--- config.mk ---
export PLATFORM = ihp-sg13g2
export DESIGN_NAME = multi_cycle_ctrl
export DESIGN_NICKNAME = d
export VERILOG_FILES = /design/src/rtl/multi_cycle_ctrl_pkg.sv /design/src/rtl/multi_cycle_ctrl_decode.sv /design/src/rtl/multi_cycle_ctrl.sv
export SDC_FILE = /design/constraint.sdc
export NUM_CORES = 1
export LEC_CHECK = 0
export ABC_AREA = 1
export BUFFER_PORTS_ARGS = -buffer_cell sg13g2_buf_2
export CAP_MARGIN = 20
export CORE_UTILIZATION = 53
export DETAILED_ROUTE_END_ITERATION = 7
export GPL_TIMING_DRIVEN = 0
export PLACE_DENSITY = 0.86
export SLEW_MARGIN = 15
export SYNTH_ARGS = -nofsm -noshare
export SYNTH_HDL_FRONTEND = slang
export SYNTH_SLANG_ARGS = --single-unit
--- constraint.sdc ---
create_clock -name CLK -period 2 [get_ports CLK]
set_input_delay 0.1 -clock CLK [delete_from_list [all_inputs] [get_ports CLK]]
set_output_delay 0.1 -clock CLK [all_outputs]
set_load 0.05 [all_outputs]
--- src/rtl/multi_cycle_ctrl_pkg.sv ---
// Shared definitions for the multi-cycle MIPS control unit.
// Holds the FSM state encoding, the opcodes the controller decodes, and the
// encodings of the multi-bit mux selects driven towards the datapath.
package multi_cycle_ctrl_pkg;

  typedef enum logic [3:0] {
    S_IDLE   = 4'd0,
    S_FETCH  = 4'd1,
    S_DECODE = 4'd2,
    S_EXEC_R = 4'd3,
    S_EXEC_I = 4'd4,
    S_ADDR   = 4'd5,
    S_MEM_RD = 4'd6,
    S_MEM_WR = 4'd7,
    S_WB_R   = 4'd8,
    S_WB_I   = 4'd9,
    S_WB_MEM = 4'd10,
    S_BRANCH = 4'd11,
    S_JUMP   = 4'd12,
    S_HALT   = 4'd13
  } state_e;

  // Opcodes (Ins[31:26])
  localparam logic [5:0] OP_RTYPE = 6'b000000;
  localparam logic [5:0] OP_LW    = 6'b100011;
  localparam logic [5:0] OP_SW    = 6'b101011;
  localparam logic [5:0] OP_BEQ   = 6'b000100;
  localparam logic [5:0] OP_BNE   = 6'b000101;
  localparam logic [5:0] OP_J     = 6'b000010;
  localparam logic [5:0] OP_JAL   = 6'b000011;
  localparam logic [5:0] OP_ADDI  = 6'b001000;
  localparam logic [5:0] OP_ORI   = 6'b001101;

  // ALUOp
  localparam logic [1:0] ALU_ADD   = 2'd0;
  localparam logic [1:0] ALU_SUB   = 2'd1;
  localparam logic [1:0] ALU_FUNCT = 2'd2;
  localparam logic [1:0] ALU_OR    = 2'd3;

  // PCSrc
  localparam logic [1:0] PC_PLUS4  = 2'd0;
  localparam logic [1:0] PC_BRANCH = 2'd1;
  localparam logic [1:0] PC_JUMP   = 2'd2;

  // ALUSrcB
  localparam logic [1:0] SRCB_RDATA2 = 2'd0;
  localparam logic [1:0] SRCB_FOUR   = 2'd1;
  localparam logic [1:0] SRCB_IMM    = 2'd2;
  localparam logic [1:0] SRCB_IMM_SH = 2'd3;

  // RegDst
  localparam logic [1:0] DST_RT  = 2'd0;
  localparam logic [1:0] DST_RD  = 2'd1;
  localparam logic [1:0] DST_R31 = 2'd2;

  // MemtoReg
  localparam logic [1:0] WB_ALU  = 2'd0;
  localparam logic [1:0] WB_MEMD = 2'd1;
  localparam logic [1:0] WB_PC4  = 2'd2;

endpackage

--- src/rtl/multi_cycle_ctrl_decode.sv ---
// Combinational opcode decoder used in the DECODE state.
// Ports:
//   Op         - instruction opcode field
//   next_o     - state to enter after DECODE
//   illegal_o  - opcode is neither a supported instruction nor HALT_OP
//   exec_alu_o - ALUOp to use in EXEC_I (add for addi, or for ori)
module multi_cycle_ctrl_decode
  import multi_cycle_ctrl_pkg::*;
#(
  parameter logic [5:0] HALT_OP = 6'b111111
) (
  input  logic [5:0] Op,
  output state_e     next_o,
  output logic       illegal_o,
  output logic [1:0] exec_alu_o
);

  always_comb begin
    next_o    = S_HALT;
    illegal_o = 1'b0;
    case (Op)
      OP_RTYPE:        next_o = S_EXEC_R;
      OP_LW, OP_SW:    next_o = S_ADDR;
      OP_BEQ, OP_BNE:  next_o = S_BRANCH;
      OP_J, OP_JAL:    next_o = S_JUMP;
      OP_ADDI, OP_ORI: next_o = S_EXEC_I;
      default: begin
        // Anything unknown parks the machine in HALT; only a genuine
        // HALT_OP leaves the sticky illegal flag clear.
        next_o    = S_HALT;
        illegal_o = (Op != HALT_OP);
      end
    endcase
  end

  assign exec_alu_o = (Op == OP_ORI) ? ALU_OR : ALU_ADD;

endmodule

--- src/rtl/multi_cycle_ctrl.sv ---
// Multi-cycle MIPS control FSM. Steps one instruction at a time through
// fetch, decode, execute, memory and write-back, driving the datapath
// enables and mux selects, waiting on MemRdy for memory accesses, and
// counting retired instructions.
// Ports:
//   CLK, RST          - clock, synchronous active-high reset
//   Run               - start request, honoured only in IDLE
//   Op, Funct, Zero   - instruction fields and ALU zero flag
//   MemRdy            - completes the current memory access
//   IorD..RegWrite    - datapath controls (Moore, except FETCH handshake
//                       enables and the conditional PCEn in BRANCH)
//   Busy              - executing (not IDLE / HALT)
//   Illegal           - sticky unsupported-opcode flag
//   InsCount          - retired instruction counter (wraps)
module multi_cycle_ctrl
  import multi_cycle_ctrl_pkg::*;
#(
  parameter int         CNT_W   = 32,
  parameter logic [5:0] HALT_OP = 6'b111111
) (
  input  logic             CLK,
  input  logic             RST,
  input  logic             Run,
  input  logic [5:0]       Op,
  input  logic [5:0]       Funct,
  input  logic             Zero,
  input  logic             MemRdy,
  output logic             IorD,
  output logic             MemRead,
  output logic             MemWrite,
  output logic             IRWrite,
  output logic             PCEn,
  output logic [1:0]       PCSrc,
  output logic             ALUSrcA,
  output logic [1:0]       ALUSrcB,
  output logic [1:0]       ALUOp,
  output logic [1:0]       RegDst,
  output logic [1:0]       MemtoReg,
  output logic             RegWrite,
  output logic             Busy,
  output logic             Illegal,
  output logic [CNT_W-1:0] InsCount
);

  state_e             state_q, state_d;
  logic               illegal_q, illegal_d;
  logic [CNT_W-1:0]   cnt_q, cnt_d;
  logic               retire;

  state_e             dec_next;
  logic               dec_illegal;
  logic [1:0]         dec_exec_alu;

  // Funct is consumed by the separate ALU control block (ALUOp=2).
  logic               unused_funct;
  assign unused_funct = ^Funct;

  multi_cycle_ctrl_decode #(
    .HALT_OP (HALT_OP)
  ) u_decode (
    .Op         (Op),
    .next_o     (dec_next),
    .illegal_o  (dec_illegal),
    .exec_alu_o (dec_exec_alu)
  );

  // Next state, sticky flag and retirement
  always_comb begin
    state_d   = state_q;
    illegal_d = illegal_q;
    retire    = 1'b0;
    case (state_q)
      S_IDLE:   if (Run) state_d = S_FETCH;
      S_FETCH:  if (MemRdy) state_d = S_DECODE;
      S_DECODE: begin
        state_d = dec_next;
        if (dec_illegal) illegal_d = 1'b1;
      end
      S_EXEC_R: state_d = S_WB_R;
      S_EXEC_I: state_d = S_WB_I;
      S_ADDR:   state_d = (Op == OP_SW) ? S_MEM_WR : S_MEM_RD;
      S_MEM_RD: if (MemRdy) state_d = S_WB_MEM;
      S_MEM_WR: begin
        if (MemRdy) begin
          state_d = S_FETCH;
          retire  = 1'b1;
        end
      end
      S_WB_R, S_WB_I, S_WB_MEM, S_BRANCH, S_JUMP: begin
        state_d = S_FETCH;
        retire  = 1'b1;
      end
      S_HALT:   state_d = S_HALT;
      default:  state_d = S_IDLE;
    endcase
    cnt_d = retire ? cnt_q + CNT_W'(1) : cnt_q;
  end

  // Datapath controls
  always_comb begin
    IorD     = 1'b0;
    MemRead  = 1'b0;
    MemWrite = 1'b0;
    IRWrite  = 1'b0;
    PCEn     = 1'b0;
    PCSrc    = PC_PLUS4;
    ALUSrcA  = 1'b0;
    ALUSrcB  = SRCB_RDATA2;
    ALUOp    = ALU_ADD;
    RegDst   = DST_RT;
    MemtoReg = WB_ALU;
    RegWrite = 1'b0;
    case (state_q)
      S_FETCH: begin
        MemRead = 1'b1;
        ALUSrcB = SRCB_FOUR;
        // IR load and PC+4 update land on the cycle the fetch completes.
        IRWrite = MemRdy;
        PCEn    = MemRdy;
      end
      S_DECODE: ALUSrcB = SRCB_IMM_SH;
      S_EXEC_R: begin
        ALUSrcA = 1'b1;
        ALUOp   = ALU_FUNCT;
      end
      S_EXEC_I: begin
        ALUSrcA = 1'b1;
        ALUSrcB = SRCB_IMM;
        ALUOp   = dec_exec_alu;
      end
      S_ADDR: begin
        ALUSrcA = 1'b1;
        ALUSrcB = SRCB_IMM;
      end
      S_MEM_RD: begin
        IorD    = 1'b1;
        MemRead = 1'b1;
      end
      S_MEM_WR: begin
        IorD     = 1'b1;
        MemWrite = 1'b1;
      end
      S_WB_R: begin
        RegDst   = DST_RD;
        RegWrite = 1'b1;
      end
      S_WB_I: RegWrite = 1'b1;
      S_WB_MEM: begin
        MemtoReg = WB_MEMD;
        RegWrite = 1'b1;
      end
      S_BRANCH: begin
        ALUSrcA = 1'b1;
        ALUOp   = ALU_SUB;
        PCSrc   = PC_BRANCH;
        PCEn    = (Op == OP_BNE) ? ~Zero : Zero;
      end
      S_JUMP: begin
        PCSrc = PC_JUMP;
        PCEn  = 1'b1;
        if (Op == OP_JAL) begin
          RegDst   = DST_R31;
          MemtoReg = WB_PC4;
          RegWrite = 1'b1;
        end
      end
      default: ;
    endcase
  end

  assign Busy     = (state_q != S_IDLE) && (state_q != S_HALT);
  assign Illegal  = illegal_q;
  assign InsCount = cnt_q;

  // State register
  always_ff @(posedge CLK) begin
    if (RST) begin
      state_q   <= S_IDLE;
      illegal_q <= 1'b0;
      cnt_q     <= '0;
    end else begin
      state_q   <= state_d;
      illegal_q <= illegal_d;
      cnt_q     <= cnt_d;
    end
  end

endmodule

--- ihp-sg13g2_excerpts/config.mk ---
# Excerpt of ihp-sg13g2/config.mk
# A value set with ?= is a default, which the design's own settings replace.
export DONT_USE_CELLS += \
sg13g2_lgcp_1 \
sg13g2_sighold \
sg13g2_slgcp_1 \
sg13g2_dfrbp_2
export IO_PLACER_V ?= Metal2
export IO_PLACER_H ?= Metal3
export MIN_ROUTING_LAYER    ?= Metal2
export MAX_ROUTING_LAYER    ?= Metal5
--- ihp-sg13g2_excerpts/tech.lef ---
# Excerpt of ihp-sg13g2/lef/sg13g2_tech.lef
LAYER Metal1
  TYPE ROUTING ;
  DIRECTION HORIZONTAL ;
  PITCH 0.42 ;
  WIDTH 0.16 ;
END Metal1
LAYER Metal2
  TYPE ROUTING ;
  DIRECTION VERTICAL ;
  PITCH 0.48 ;
  WIDTH 0.20 ;
END Metal2
LAYER Metal3
  TYPE ROUTING ;
  DIRECTION HORIZONTAL ;
  PITCH 0.42 ;
  WIDTH 0.20 ;
END Metal3
LAYER Metal4
  TYPE ROUTING ;
  DIRECTION VERTICAL ;
  PITCH 0.48 ;
  WIDTH 0.20 ;
END Metal4
LAYER Metal5
  TYPE ROUTING ;
  DIRECTION HORIZONTAL ;
  PITCH 0.42 ;
  WIDTH 0.20 ;
END Metal5
# Excerpt of ihp-sg13g2/lef/sg13g2_stdcell.lef
SITE CoreSite
  CLASS CORE ;
  SIZE 0.48 BY 3.78 ;
END CoreSite
--- ihp-sg13g2_excerpts/setRC.tcl ---
# Excerpt of ihp-sg13g2/setRC.tcl
# kohm/um and pF/um, for estimates until the routed wires are extracted.
set_layer_rc -layer Metal2 -resistance 2.53519E-03 -capacitance 1.69121E-04
set_layer_rc -layer Metal3 -resistance 1.54329E-03 -capacitance 1.82832E-04
set_layer_rc -layer Metal4 -resistance 6.31424E-04 -capacitance 1.66454E-04
set_layer_rc -layer Metal5 -resistance 6.84051E-04 -capacitance 8.57431E-05
set_wire_rc -signal -resistance 2.07259E-03 -capacitance 1.73072E-04
set_wire_rc -clock -resistance 2.48603E-03 -capacitance 1.44812E-04
--- ihp-sg13g2_excerpts/cells.lib ---
/* Excerpt of the cell library that the flow read, with its values unchanged. It holds, for a
   selection of cell families, the type with the most instances after synthesis of run 1. It also
   covers part of the worst setup path after layout of run 1. Delay tables are given for some arcs
   of that path, cut to the rows and columns near its slews and loads. Further tables are examples,
   with their first few index points only. Everything else is left out. */
/* ihp-sg13g2/lib/sg13g2_stdcell_typ_1p20V_25C.lib */
library (sg13g2_stdcell_typ_1p20V_25C) {
  delay_model : table_lookup;
  capacitive_load_unit (1,pf);
  leakage_power_unit : "1pW";
  time_unit : "1ns";
  voltage_unit : "1V";
  nom_temperature : 25;
  nom_voltage : 1.2;
  operating_conditions (sg13g2_stdcell_typ_1p20V_25C) {
    process : 1;
    temperature : 25;
    voltage : 1.2;
  }
  lu_table_template (TIMING_DELAY_7x7ds1) {
    variable_1 : input_net_transition;
    variable_2 : total_output_net_capacitance;
  }
  power_lut_template (passive_POWER_7x1ds1) {
    variable_1 : input_transition_time;
  }
  cell (sg13g2_buf_2) {
    area : 9.072;
    pin (X) {
      direction : "output";
      function : "A";
      max_capacitance : 0.6;
      timing () {
        related_pin : "A";
        timing_sense : positive_unate;
        timing_type : combinational;
        cell_fall (TIMING_DELAY_7x7ds1) {
          index_1 ("0.0186, 0.0966, 0.174");
          index_2 ("0.001, 0.0468, 0.078");
          values ( \
            "0.0610477, 0.122568, 0.157706", \
            "0.0973287, 0.160149, 0.195372", \
            "0.121182, 0.185907, 0.221283" \
          );
        }
      }
    }
    pin (A) {
      direction : "input";
      capacitance : 0.00261926;
    }
  }
  cell (sg13g2_dfrbpq_1) {
    area : 48.9888;
    cell_leakage_power : 510.516;
    pin (Q) {
      direction : "output";
      function : "IQ";
      max_capacitance : 0.3;
      timing () {
        related_pin : "CLK";
        timing_sense : non_unate;
        timing_type : rising_edge;
        cell_fall (TIMING_DELAY_7x7ds1) {
          index_1 ("0.0186, 0.0966");
          index_2 ("0.001, 0.0234, 0.039");
          values ( \
            "0.154285, 0.209118, 0.243731", \
            "0.191894, 0.246853, 0.281603" \
          );
        }
      }
    }
    pin (CLK) {
      direction : "input";
      capacitance : 0.00276968;
      internal_power () {
        rise_power (passive_POWER_7x1ds1) {
          index_1 ("0.0186, 0.0966");
          values ( \
            "0.0110468, 0.0106605" \
          );
        }
      }
    }
    pin (D) {
      direction : "input";
      capacitance : 0.00141962;
    }
    pin (RESET_B) {
      direction : "input";
      capacitance : 0.00508666;
    }
    ff (IQ,IQN) {
      clear : "RESET_B'";
      clocked_on : "CLK";
      next_state : "D";
    }
  }
  cell (sg13g2_inv_1) {
    area : 5.4432;
    cell_leakage_power : 63.0032;
    pin (Y) {
      direction : "output";
      function : "!(A)";
      max_capacitance : 0.3;
      timing () {
        related_pin : "A";
        timing_sense : negative_unate;
        timing_type : combinational;
        cell_fall (TIMING_DELAY_7x7ds1) {
          index_1 ("0.0186, 0.0966, 0.174, 0.3294");
          index_2 ("0.001, 0.0234");
          values ( \
            "0.0198838, 0.0721482", \
            "0.0396842, 0.11785", \
            "0.0504068, 0.151895", \
            "0.0639681, 0.20284" \
          );
        }
      }
    }
    pin (A) {
      direction : "input";
      capacitance : 0.00286745;
    }
  }
  cell (sg13g2_nand2_1) {
    area : 7.2576;
    cell_leakage_power : 81.2456;
    pin (Y) {
      direction : "output";
      function : "!(A*B)";
      max_capacitance : 0.3;
      timing () {
        related_pin : "A";
        timing_sense : negative_unate;
        timing_type : combinational;
        cell_fall (TIMING_DELAY_7x7ds1) {
          index_1 ("0.0186, 0.0966, 0.174");
          index_2 ("0.001, 0.0234");
          values ( \
            "0.0301493, 0.124142", \
            "0.0529312, 0.165599", \
            "0.0657727, 0.201198" \
          );
        }
      }
    }
    pin (A) {
      direction : "input";
      capacitance : 0.00288593;
    }
    pin (B) {
      direction : "input";
      capacitance : 0.00297812;
    }
  }
  cell (sg13g2_nor2_1) {
    area : 7.2576;
    cell_leakage_power : 82.9235;
    pin (Y) {
      direction : "output";
      function : "!(A+B)";
      max_capacitance : 0.3;
    }
    pin (A) {
      direction : "input";
      capacitance : 0.00304068;
    }
    pin (B) {
      direction : "input";
      capacitance : 0.00291906;
    }
  }
  cell (sg13g2_nor2_2) {
    area : 10.8864;
    pin (Y) {
      direction : "output";
      function : "!(A+B)";
      max_capacitance : 0.3;
      timing () {
        related_pin : "B";
        timing_sense : negative_unate;
        timing_type : combinational;
        cell_rise (TIMING_DELAY_7x7ds1) {
          index_1 ("0.0186, 0.0966, 0.174");
          index_2 ("0.001, 0.0234");
          values ( \
            "0.0310609, 0.0993172", \
            "0.0515849, 0.133242", \
            "0.062146, 0.161613" \
          );
        }
      }
    }
    pin (A) {
      direction : "input";
      capacitance : 0.00580332;
    }
    pin (B) {
      direction : "input";
      capacitance : 0.00560432;
    }
  }
  cell (sg13g2_nor3_2) {
    area : 16.3296;
    pin (Y) {
      direction : "output";
      function : "!(A+B+C)";
      max_capacitance : 0.6;
      timing () {
        related_pin : "C";
        timing_sense : negative_unate;
        timing_type : combinational;
        cell_rise (TIMING_DELAY_7x7ds1) {
          index_1 ("0.0186, 0.0966");
          index_2 ("0.001, 0.0468, 0.078");
          values ( \
            "0.0462979, 0.253526, 0.390759", \
            "0.0695274, 0.282839, 0.420789" \
          );
        }
      }
    }
    pin (A) {
      direction : "input";
      capacitance : 0.00575969;
    }
    pin (B) {
      direction : "input";
      capacitance : 0.0057518;
    }
    pin (C) {
      direction : "input";
      capacitance : 0.00557185;
    }
  }
}
Use of the excerpt's cells after synthesis of run 1
{ "synth_cell_usage": {"columns": ["lib_cell", "count", "area_um2"], "rows": [
  ["nor2_1", 48, 348.4],
  ["inv_1", 48, 261.3],
  ["nand2_1", 39, 283.0],
  ["dfrbpq_1", 37, 1812.6],
  ["nor3_2", 4, 65.3],
  ["nor2_2", 1, 10.9],
  ["other types (20)", 107, 1021.5],
  ["total", 284, 3803.0]
]} }

Slew, load and delay along the final worst setup path of run 1
With extracted wires. A load is pins plus wire; the timer also models wire resistance, so a delay can differ from the table's value at that load.
{ "layout_launch": {"kind": "reg-to-reg", "launch_clk_at_ns": 0.2181} }
{ "layout_path_arcs": {"columns": ["lib_cell", "pins", "edges", "input_wire_delay_ns", "in_slew_ns", "load_cap_pF", "cell_delay_ns", "t_out_ns"], "rows": [
  ["dfrbpq_1", "CLK->Q", "rise->fall", 0.0000, 0.0388, 0.0280, 0.2289, 0.4469],
  ["inv_4", "A->Y", "fall->rise", 0.0006, 0.0916, 0.0137, 0.0431, 0.4906],
  ["nand2_2", "A->Y", "rise->fall", 0.0000, 0.0335, 0.0184, 0.0714, 0.5621],
  ["nor2_2", "B->Y", "fall->rise", 0.0001, 0.0689, 0.0136, 0.0875, 0.6497],
  ["nand2_1", "A->Y", "rise->fall", 0.0001, 0.0781, 0.0062, 0.0728, 0.7225],
  ["nand2_2", "B->Y", "fall->rise", 0.0000, 0.0553, 0.0198, 0.0664, 0.7890],
  ["nand4_1", "A->Y", "rise->fall", 0.0004, 0.0600, 0.0103, 0.1466, 0.9361],
  ["nor3_2", "B->Y", "fall->rise", 0.0001, 0.1513, 0.0122, 0.1527, 1.0888],
  ["nand3_1", "C->Y", "rise->fall", 0.0001, 0.1196, 0.0126, 0.1623, 1.2512],
  ["nor3_2", "B->Y", "fall->rise", 0.0001, 0.1297, 0.0109, 0.1420, 1.3933],
  ["nand3_1", "A->Y", "rise->fall", 0.0001, 0.1103, 0.0052, 0.1008, 1.4942],
  ["buf_2", "A->X", "fall->fall", 0.0000, 0.0794, 0.0156, 0.1092, 1.6034],
  ["nor3_2", "C->Y", "fall->rise", 0.0002, 0.0373, 0.0158, 0.1194, 1.7229],
  ["inv_1", "A->Y", "rise->fall", 0.0001, 0.1394, 0.0059, 0.0657, 1.7887],
  ["nor2b_2", "A->Y", "fall->rise", 0.0000, 0.0446, 0.0099, 0.0648, 1.8536],
  ["nor2_1", "B->Y", "rise->fall", 0.0001, 0.0603, 0.0060, 0.0478, 1.9015],
  ["nor2_1", "A->Y", "fall->rise", 0.0001, 0.0402, 0.0017, 0.0528, 1.9544]
]} }
{ "layout_path_end": {"arrival_time_ns": 1.9544, "t_required_ns": 2.1017, "slack_ns": 0.1473} }

==> results_dict.tcl, run 1 <==
set metrics [dict create \
    status "finished clean" \
    critPathLaunchType "flop" \
    ant_nets 0 \
    endpoint_kind "flop" \
    nNetsFinal 425 \
    grt_max_degree 9 \
    avgSynthCellArea_um2 13.39 \
    crit_chain "inv_4 > nand2_2 > nor2_2 > nand2_1 > nand2_2 > nand4_1 > nor3_2 > nand3_1 > nor3_2 > nand3_1 > buf_2 > nor3_2 > inv_1 > nor2b_2 > nor2_1 > nor2_1" \
    crit_type "flop to flop" \
    powerDensity_nw_per_um2 392.9 \
    totalWireLength_um 7654 \
    die_area_um2 14330 \
    grt_pass1_vias 2114 \
    overflow 0 \
    max-clock-path-buffers 2 \
    synthTopCellsByArea "dfrbpq_1 48%, nor2_1 9.2%, nand2_1 7.4%" \
    path_buf_inv 3 \
    peakVddDrop_v 0.008360 \
    area_growth_pct 28.72 \
    slew_viol_final 0 \
    r2r_cells 16 \
    crit_path_start "state_q[3]" \
    antenna_found_initial 0 \
    rows 22 \
    hpwl_um 6217 \
    synth_cell_types 26 \
    floorplan.initialDensity_pct 54.44 \
    tns_ns 0 \
    metal4_usage_pct 0.2004 \
    metal2_usage_pct 19.84 \
    use_metal3_pct 11.27 \
    yosysTopAreaCellShare_pct 47.66 \
    critical-path-max-stage-delay_ns 0.23 \
    reg2reg_to "InsCount[27]" \
    drv_cap 0 \
    core_area_um2 6985 \
    antennaDiodeCount 0 \
    synth.yosys.seq_area_share_pct 47.66 \
    vias_per_cell 5.149 \
    arrival_ns 1.95 \
    finalCritPeriodShare_pct 92.64 \
    skew_ns 0.003493 \
    fin_crit_ns 1.853 \
    cts-htree-levels 3 \
    die_w_um 119.7 \
    path_common_cell "nor3_2" \
    clk_pin_slew_ns 0.04 \
    nWellTaps 0 \
    cts_hold_buffers 0 \
    crit_end "InsCount[27]" \
    cp.required_ns 2.10 \
    fillers 379 \
    drive_gt1_share_pct 20.54 \
    clockRootBuffer "buf_4" \
    final_cells 409 \
    maxSlewHeadroom_pct 91.27 \
    ys.warnings.count 1 \
    reg2reg_slack_ns 0.15 \
    synthCells 284 \
    cts.sinks 37 \
    clk_latency_ns 0.22 \
    cp.depth 16 \
    synth_seq_cells 37 \
    synthesis.area_um2 3803 \
    portBuffers 61 \
    hold-worst-slack_ns 0.07609 \
    worst_pin_slew_ns 0.2188 \
    drv_fanout 0 \
    globalRouteTotalUtil_pct 7.561 \
    chipHeight_um 119.7 \
    dr.pass1.iters 4 \
    dp.cells 385 \
    ios 68 \
    via_count 2106 \
    grt.busiest_layer "Metal2" \
    cts_tree "built" \
    drc 0 \
    synth_top_cell_by_area "dfrbpq_1" \
    critPathMaxFanout 4 \
    finalSetupViolations 0 \
    cts_buffers 9 \
    hold_class "input pin to flop" \
    place.gp.congestion 0.4844 \
    p_leak_uw 0.1469 \
    reg2reg_from "state_q[3]" \
    hold_viol 0 \
    crit_family "simple AND/OR/NAND/NOR gates" \
    grt_pass1_wl_um 12130 \
    cp_slowest_cell "dfrbpq_1" \
    first_iter_violations 93 \
    timing.fmax_mhz 539.8 \
    post_drt_wl_per_cell_um 18.71 \
]
## layout by cell type, fill, tap and decap left out, drive strengths merged, types with 2 or more instances in the layout
master,count
nor3,34
inv,52
nand3,14
a21oi,14
a221oi,2
nand2b,5
o21ai,9
nor2b,4
nand2,42
a21o,3
nor4,2
nor2,49
and2,5
tiehi,37
dfrbpq,37
buf,90
nand4,6
## tightest hold or removal path: cells and delay by family
kind                   cells  cell delay (ns)
buffers and inverters      2             0.10
and+or+nand+nor            1             0.04
AOI/OAI and AO/OA          1             0.03
## worst min path at each step
stage | startpoint | end | depth (start not counted)
finish | RST | InsCount[8] | 4
global route | RST | InsCount[8] | 4
CTS | RST | InsCount[8] | 4
detailed placement | InsCount[31] | InsCount[31] | 1
global placement | InsCount[31] | InsCount[31] | 1
floorplan | RST | InsCount[28] | 3
## report_power, final
group          internal [uW]  total [uW]  switching, uW
clock network            169         332            163
logic                    143         506            363
registers               1060        1090           30.5
total                   1370        1920            556
## repair_timing
item / 4_1_cts / 5_1_grt
setup buffers: 3 / 9
pin swaps: 1 / 5
endpoints found under the setup margin: 3 / 7
gates resized for setup: 0 / 2
## cells in the mapped netlist
library cell	n
nand2_2	3
nor3_2	4
nor2b_1	3
buf_1	4
inv_4	1
and3_1	1
a21o_1	3
or3_1	1
a21oi_1	14
nor2_1	48
nor4_1	2
nor2_2	1
nand2b_1	5
nand2_1	39
or2_1	1
nand3_1	14
xor2_1	1
o21ai_1	9
tiehi	1
nand4_1	6
inv_1	48
dfrbpq_1	37
nor3_1	30
nor2b_2	1
a221oi_1	2
and2_1	5
## metal layers
| layer | vias to the layer above | routed length [um] |
|---|---|---|
| Metal5 | - | 0 |
| Metal1 | 1153 | - |
| Metal2 | 903 | 4288 |
| Metal4 | 0 | 273 |
| Metal3 | 50 | 3092 |
## cell families (layout without fill, tap and decap cells)
kind of cell | count (synthesis) | after routing | synth area share, %
flip-flops | 37 | 37 | 47.66
buffers and inverters | 53 | 142 | 7.920
AO/OA/AOI/OAI | 28 | 28 | 7.252
XOR/XNOR | 1 | 1 | 0.3817
other | 1 | 37 | 0.1908
AND/OR/NAND/NOR | 164 | 164 | 36.59
## layout make-up
| cell class | instances | area (um2) | share of cell area (%) |
|---|---|---|---|
| plain buffers | 4 | 29.03 | 0.5930 |
| clock buffers | 9 | 130.6 | 2.669 |
| clock inverters | 3 | 16.33 | 0.3336 |
| inverters | 49 | 272.2 | 5.560 |
| multi-input cells | 193 | 1693 | 34.58 |
| flip-flops and latches | 37 | 1814 | 37.06 |
| tie cells | 37 | 268.5 | 5.486 |
| repair buffers | 77 | 671.3 | 13.71 |
## registers in the layout, indices dropped and copies added (netlist names)
name	flops
state_q	4
Illegal	1
InsCount	32
## through the flow
stage | area (um2) | power (uW) | worst slack (ns) | util, %
floorplan | 4072 | 1454 | 0.08268 | -
global route | 4895 | 2016 | -0.06274 | 70.08
CTS | 4823 | 1927 | 0.06592 | 69.04
global placement | 4625 | 1584 | 0.02340 | 66.21
finish | 4895 | 1924 | 0.1473 | 70.08
detailed placement | 4654 | 1595 | -0.01120 | 66.62
No activity file was read; power rests on OpenSTA's default activity.
==> run 2, diff against run 1 <==
- CORE_ASPECT_RATIO: not set -> 1.2
- CORE_UTILIZATION: 53 -> 57
- PLACE_DENSITY: 0.86 -> 0.91
- clock period: 2 -> 2.4 ns (I/O delays scaled with it)
==> results_dict.tcl, run 2 (synthesized netlist as in run 1, its figures left out) <==
set metrics [dict create \
    powerDensity_nw_per_um2 331.9 \
    die_area_um2 13640 \
    antenna_found_initial 0 \
    fin_crit_ns 2.079 \
    drive_gt1_share_pct 20.15 \
    grt_pass1_wl_um 11770 \
    globalRouteTotalUtil_pct 7.658 \
    via_count 2028 \
    grt_max_degree 9 \
    critPathMaxFanout 7 \
    tns_ns 0 \
    area_growth_pct 26.05 \
    finalSetupViolations 0 \
    critPathLaunchType "flop" \
    drv_fanout 0 \
    clockRootBuffer "buf_4" \
    cts_buffers 9 \
    ant_nets 0 \
    cts-htree-levels 3 \
    p_leak_uw 0.1251 \
    cts.sinks 37 \
    hold_class "input pin to flop" \
    finalCritPeriodShare_pct 86.63 \
    ios 68 \
    drc 0 \
    crit_type "flop to flop" \
    nWellTaps 0 \
    worst_pin_slew_ns 0.2494 \
    place.gp.congestion 0.5027 \
    core_area_um2 6427 \
    final_cells 397 \
    chipHeight_um 124.5 \
    totalWireLength_um 7294 \
    rows 23 \
    postCtsSetupBuffers 0 \
    first_iter_violations 175 \
    r2r_cells 14 \
    peakVddDrop_v 0.003115 \
    arrival_ns 2.17 \
    final_cell_mix "61 x buf_2, 51 x inv_1, 48 x nor2_1" \
    endpoint_kind "flop" \
    max-clock-path-buffers 2 \
    die_w_um 109.6 \
    hpwl_um 6095 \
    design_area_um2 4794 \
    timing.fmax_mhz 481.0 \
    post_drt_wl_per_cell_um 18.37 \
    maxSlewHeadroom_pct 90.05 \
    dpl_cell_area_um2 4647 \
    grt_pass1_vias 1985 \
    cp.required_ns 2.50 \
    whs_path_depth 4 \
    floorplan.initialDensity_pct 59.18 \
    antennaDiodeCount 0 \
    nNetsFinal 413 \
    drv_cap 0 \
    largest_reg_flops 32 \
    clk_latency_ns 0.22 \
    final_common_cell "buf_2" \
    portBuffers 61 \
    vias_per_cell 5.108 \
    clk_pin_slew_ns 0.04 \
    status "finished clean" \
    rsz0062_at_grt "no" \
    cts_hold_buffers 0 \
    dp.cells 385 \
    hold_viol 0 \
    skew_ns 0.004271 \
    p_total_uw 1591 \
    fin_util_pct 74.59 \
    cts.repair.resized 0 \
    cts_tree "built" \
    slew_viol_final 0 \
    dr.pass1.iters 4 \
    overflow 0 \
]
[run 2: metal layers]
layer | track usage [%] | routed length (um) | vias up | share of wire (%)
Metal5 | 0 | 0 | - | 0
Metal3 | 10.49 | 2847 | 34 | 39
Metal1 | - | - | 1133 | -
Metal2 | 21.70 | 4295 | 861 | 59
Metal4 | 0 | 151 | 0 | 2.1
[run 2: stage by stage]
step                hold WS, ns  worst slack (ns)
floorplan                0.3052            0.3660
global placement         0.2739            0.4243
detailed placement       0.2817            0.3590
CTS                     0.09081            0.3369
global route            0.09483           0.09223
finish                   0.1013            0.3209
[run 2: worst max-delay path, cell delays in order, from the launching register on]
cell and delay (ns):
dfrbpq_1 0.26, nand2_2 0.11, nor2_2 0.09, nand2_1 0.07, nand2_2 0.07, nand4_1 0.23
nor3_2 0.15, nand3_1 0.18, nor3_2 0.17, nand3_1 0.23, nor3_2 0.16, inv_1 0.07
nor2b_2 0.06, nor2_1 0.04, nor2_1 0.05
[run 2: area by class of cell]
class	count	area [um2]
Sequential cell	37	1813
Multi-Input combinational cell	193	1682
Fill cell	304	1633
Timing Repair Buffer	65	582.4
Inverter	49	272.2
Tie cell	37	268.5
Clock buffer	9	130.6
Buffer	4	29.03
Clock inverter	3	16.33
[run 2: where the power goes]
part / switching [uW] / internal, uW
registers: 24.4 / 879
clock network: 131 / 141
logic: 300 / 116
[run 2: worst paths after layout]
kind,from,endpoint,slack (ns)
min,RST,InsCount[8],0.10
max reg2reg,state_q[2],InsCount[27],0.32
max,state_q[2],InsCount[27],0.32
min reg2reg,InsCount[31],InsCount[31],0.29
==> run 3, diff against run 2 <==
- CORE_UTILIZATION: 57 -> 58
- PLACE_DENSITY: 0.91 -> 0.92
- SYNTH_HIERARCHICAL: not set -> 1
==> results_dict.tcl, run 3 <==
set metrics [dict create \
    synth_commonest_cells "57 x nor2_1, 37 x dfrbpq_1, 36 x inv_1" \
    fin_util_pct 76.05 \
    critPathLaunchType "flop" \
    antenna_found_initial 0 \
    synth_comb_area_leader "simple AND/OR/NAND/NOR gates" \
    cts_hold_buffers 0 \
    yosysMostFrequentCell "nor2_1" \
    peakVddDrop_v 0.001925 \
    wl_metal3_um 3111 \
    power_frac_seq_pct 54.9 \
    finalCritPeriodShare_pct 89.74 \
    power.share.clock_pct 16.9 \
    hold_class "input pin to flop" \
    synth_cell_types 32 \
    powerDensity_nw_per_um2 337.3 \
    rows 23 \
    portBuffers 60 \
    chipHeight_um 126.0 \
    grt_max_degree 9 \
    status "finished clean" \
    ant_nets 0 \
    drv_cap 0 \
    dr.pass1.iters 4 \
    overflow 0 \
    combPwrFrac_pct 28.3 \
    die_w_um 110.8 \
    cts-htree-levels 3 \
    timing.fmax_mhz 464.3 \
    synth_compound_area_share_pct 6.847 \
    synth.yosys.seq_area_share_pct 45.31 \
    arrival_ns 2.26 \
    switching_share_pct 30.84 \
    antennaDiodeCount 0 \
    top_layer_used "Metal4" \
    cts.repair.resized 0 \
    core_area_um2 6552 \
    metal4WireLength_um 214 \
    p_leak_uw 0.1256 \
    ys.warnings.count 4 \
    synth_simple_gate_area_share_pct 40.68 \
    p_sw_uw 518.3 \
    synth_top_cell_by_area "dfrbpq_1" \
    path_buf_inv 0 \
    synthesis.area_um2 4001 \
    die_area_um2 13960 \
    tns_ns 0 \
    globalRouteTotalUtil_pct 8.004 \
    totalWireLength_um 7841 \
    path_common_cell "nand2_2" \
    fin_crit_ns 2.154 \
    critPathMaxFanout 7 \
    endpoint_kind "flop" \
    slew_viol_final 0 \
    skew_ns 0.006574 \
    cts_tree "built" \
    final_common_cell "buf_2" \
    nNetsFinal 425 \
    synthTopCellsByArea "dfrbpq_1 45%, nor2_1 10%, nor3_1 6.3%" \
    drc 0 \
    largest_reg_flops 32 \
    cts.sinks 37 \
    synth_seq_cells 37 \
    vias_per_cell 5.191 \
    maxSlewHeadroom_pct 89.92 \
    via_count 2123 \
    crit_chain "nand2_2 > nor2_2 > nand2_2 > nand2_2 > nand3_1 > nor3_2 > nand4_1 > nor3_2 > nand3_1 > nor3_2 > nand2_2 > nand2b_2 > nor2b_2" \
    fillers 295 \
    clk_latency_ns 0.22 \
    synthXorXnorAreaFrac_pct 0.3628 \
    finalSetupViolations 0 \
    hpwl_um 6390 \
    crit_family "simple AND/OR/NAND/NOR gates" \
    post_drt_wl_per_cell_um 19.17 \
    max-clock-path-buffers 2 \
    cp.required_ns 2.51 \
    worst_pin_slew_ns 0.2528 \
    avgSynthCellArea_um2 13.47 \
    drive_gt1_share_pct 24.21 \
    area_growth_pct 24.54 \
    floorplan.initialDensity_pct 61.06 \
    cts_buffers 9 \
    clk_pin_slew_ns 0.04 \
    drv_fanout 0 \
    synth_mux_area_share_pct 0 \
    ios 68 \
    cp_slowest_cell "dfrbpq_1" \
    synthCells 297 \
    final_cell_mix "60 x buf_2, 57 x nor2_1, 39 x inv_1" \
    grt_pass1_vias 2171 \
    grt_pass1_wl_um 12540 \
    critical-path-max-stage-delay_ns 0.27 \
    first_iter_violations 119 \
    clockRootBuffer "buf_4" \
    wl_metal2_um 4514 \
    nWellTaps 0 \
    internal_power_uw 1162 \
    crit_type "flop to flop" \
    rsz0062_at_grt "no" \
    postCtsSetupBuffers 0 \
    yosysTopAreaCellShare_pct 45.31 \
    ys.flop_type "dfrbpq_1" \
    hold_viol 0 \
    place.gp.congestion 0.4751 \
]
[run 3: cell types whose count changed after synthesis, sizes merged, moves of 3 or more]
cell,previous run,this run
o21ai,9,13
nand2,42,45
a21oi,14,11
inv,49,39
nor2,49,63
nand4,6,9
nor2b,4,11
[run 3: cells by family (layout without fill, tap and decap cells)]
logic type | after synthesis | count (layout)
and+or+nand+nor | 185 | 185
buffers and inverters | 45 | 121
DFF | 37 | 37
AOI/OAI and AO/OA | 28 | 28
other | 1 | 37
xor gates and xnor gates | 1 | 1
[run 3: area by class of cell]
| class | count | area [um2] | share of cell area, % |
|---|---|---|---|
| Buffer | 6 | 43.55 | 0.8740 |
| Sequential cell | 37 | 1813 | 36.38 |
| Tie cell | 37 | 268.5 | 5.390 |
| Clock inverter | 3 | 16.33 | 0.3277 |
| Timing Repair Buffer | 64 | 573.4 | 11.51 |
| Multi-Input combinational cell | 214 | 1916 | 38.46 |
| Clock buffer | 9 | 130.6 | 2.622 |
| Inverter | 39 | 221.4 | 4.443 |
[run 3: per-stage QoR]
step | worst slack (ns) | area (um2) | cells | hold WS [ns] | power, uW
after floorplan | 0.4837 | 4262 | 333 | 0.3106 | 1272
after global placement | 0.4048 | 4806 | 393 | 0.2719 | 1394
after detailed placement | 0.3012 | 4835 | 397 | 0.2768 | 1404
after CTS | 0.2940 | 4982 | 409 | 0.1194 | 1684
after global routing | 0.04534 | 4982 | 409 | 0.1204 | 1753
final | 0.2461 | 4982 | 409 | 0.1216 | 1681
[run 3: worst paths after layout]
kind | depth (start not counted) | from | slack [ns] | endpoint
setup / recovery | 13 | state_q[0] | 0.25 | InsCount[28]
setup reg to reg | 13 | state_q[0] | 0.25 | InsCount[28]
hold reg to reg | 1 | InsCount[31] | 0.28 | InsCount[31]
hold / removal | 2 | RST | 0.12 | InsCount[17]
[run 3: power by group through the flow]
stage / registers, uW / clock network [uW] / logic, uW
2_1_floorplan: 945 / 0 / 327
3_3_place_gp: 930 / 0 / 464
3_5_place_dp: 932 / 0 / 472
4_1_cts: 922 / 288 / 475
5_1_grt: 927 / 312 / 514
6_report: 922 / 283 / 475
[run 3: routing by layer]
metal	GRT usage, %	up-vias
Metal4	0.2773	0
Metal5	0	-
Metal2	21.87	910
Metal1	-	1175
Metal3	11.31	38
[run 3: worst reg2reg max path: cells and delay by family, from the launching register on]
family | cells | stage delay, ns
flip-flops | 1 | 0.27
AND/OR/NAND/NOR | 13 | 1.77
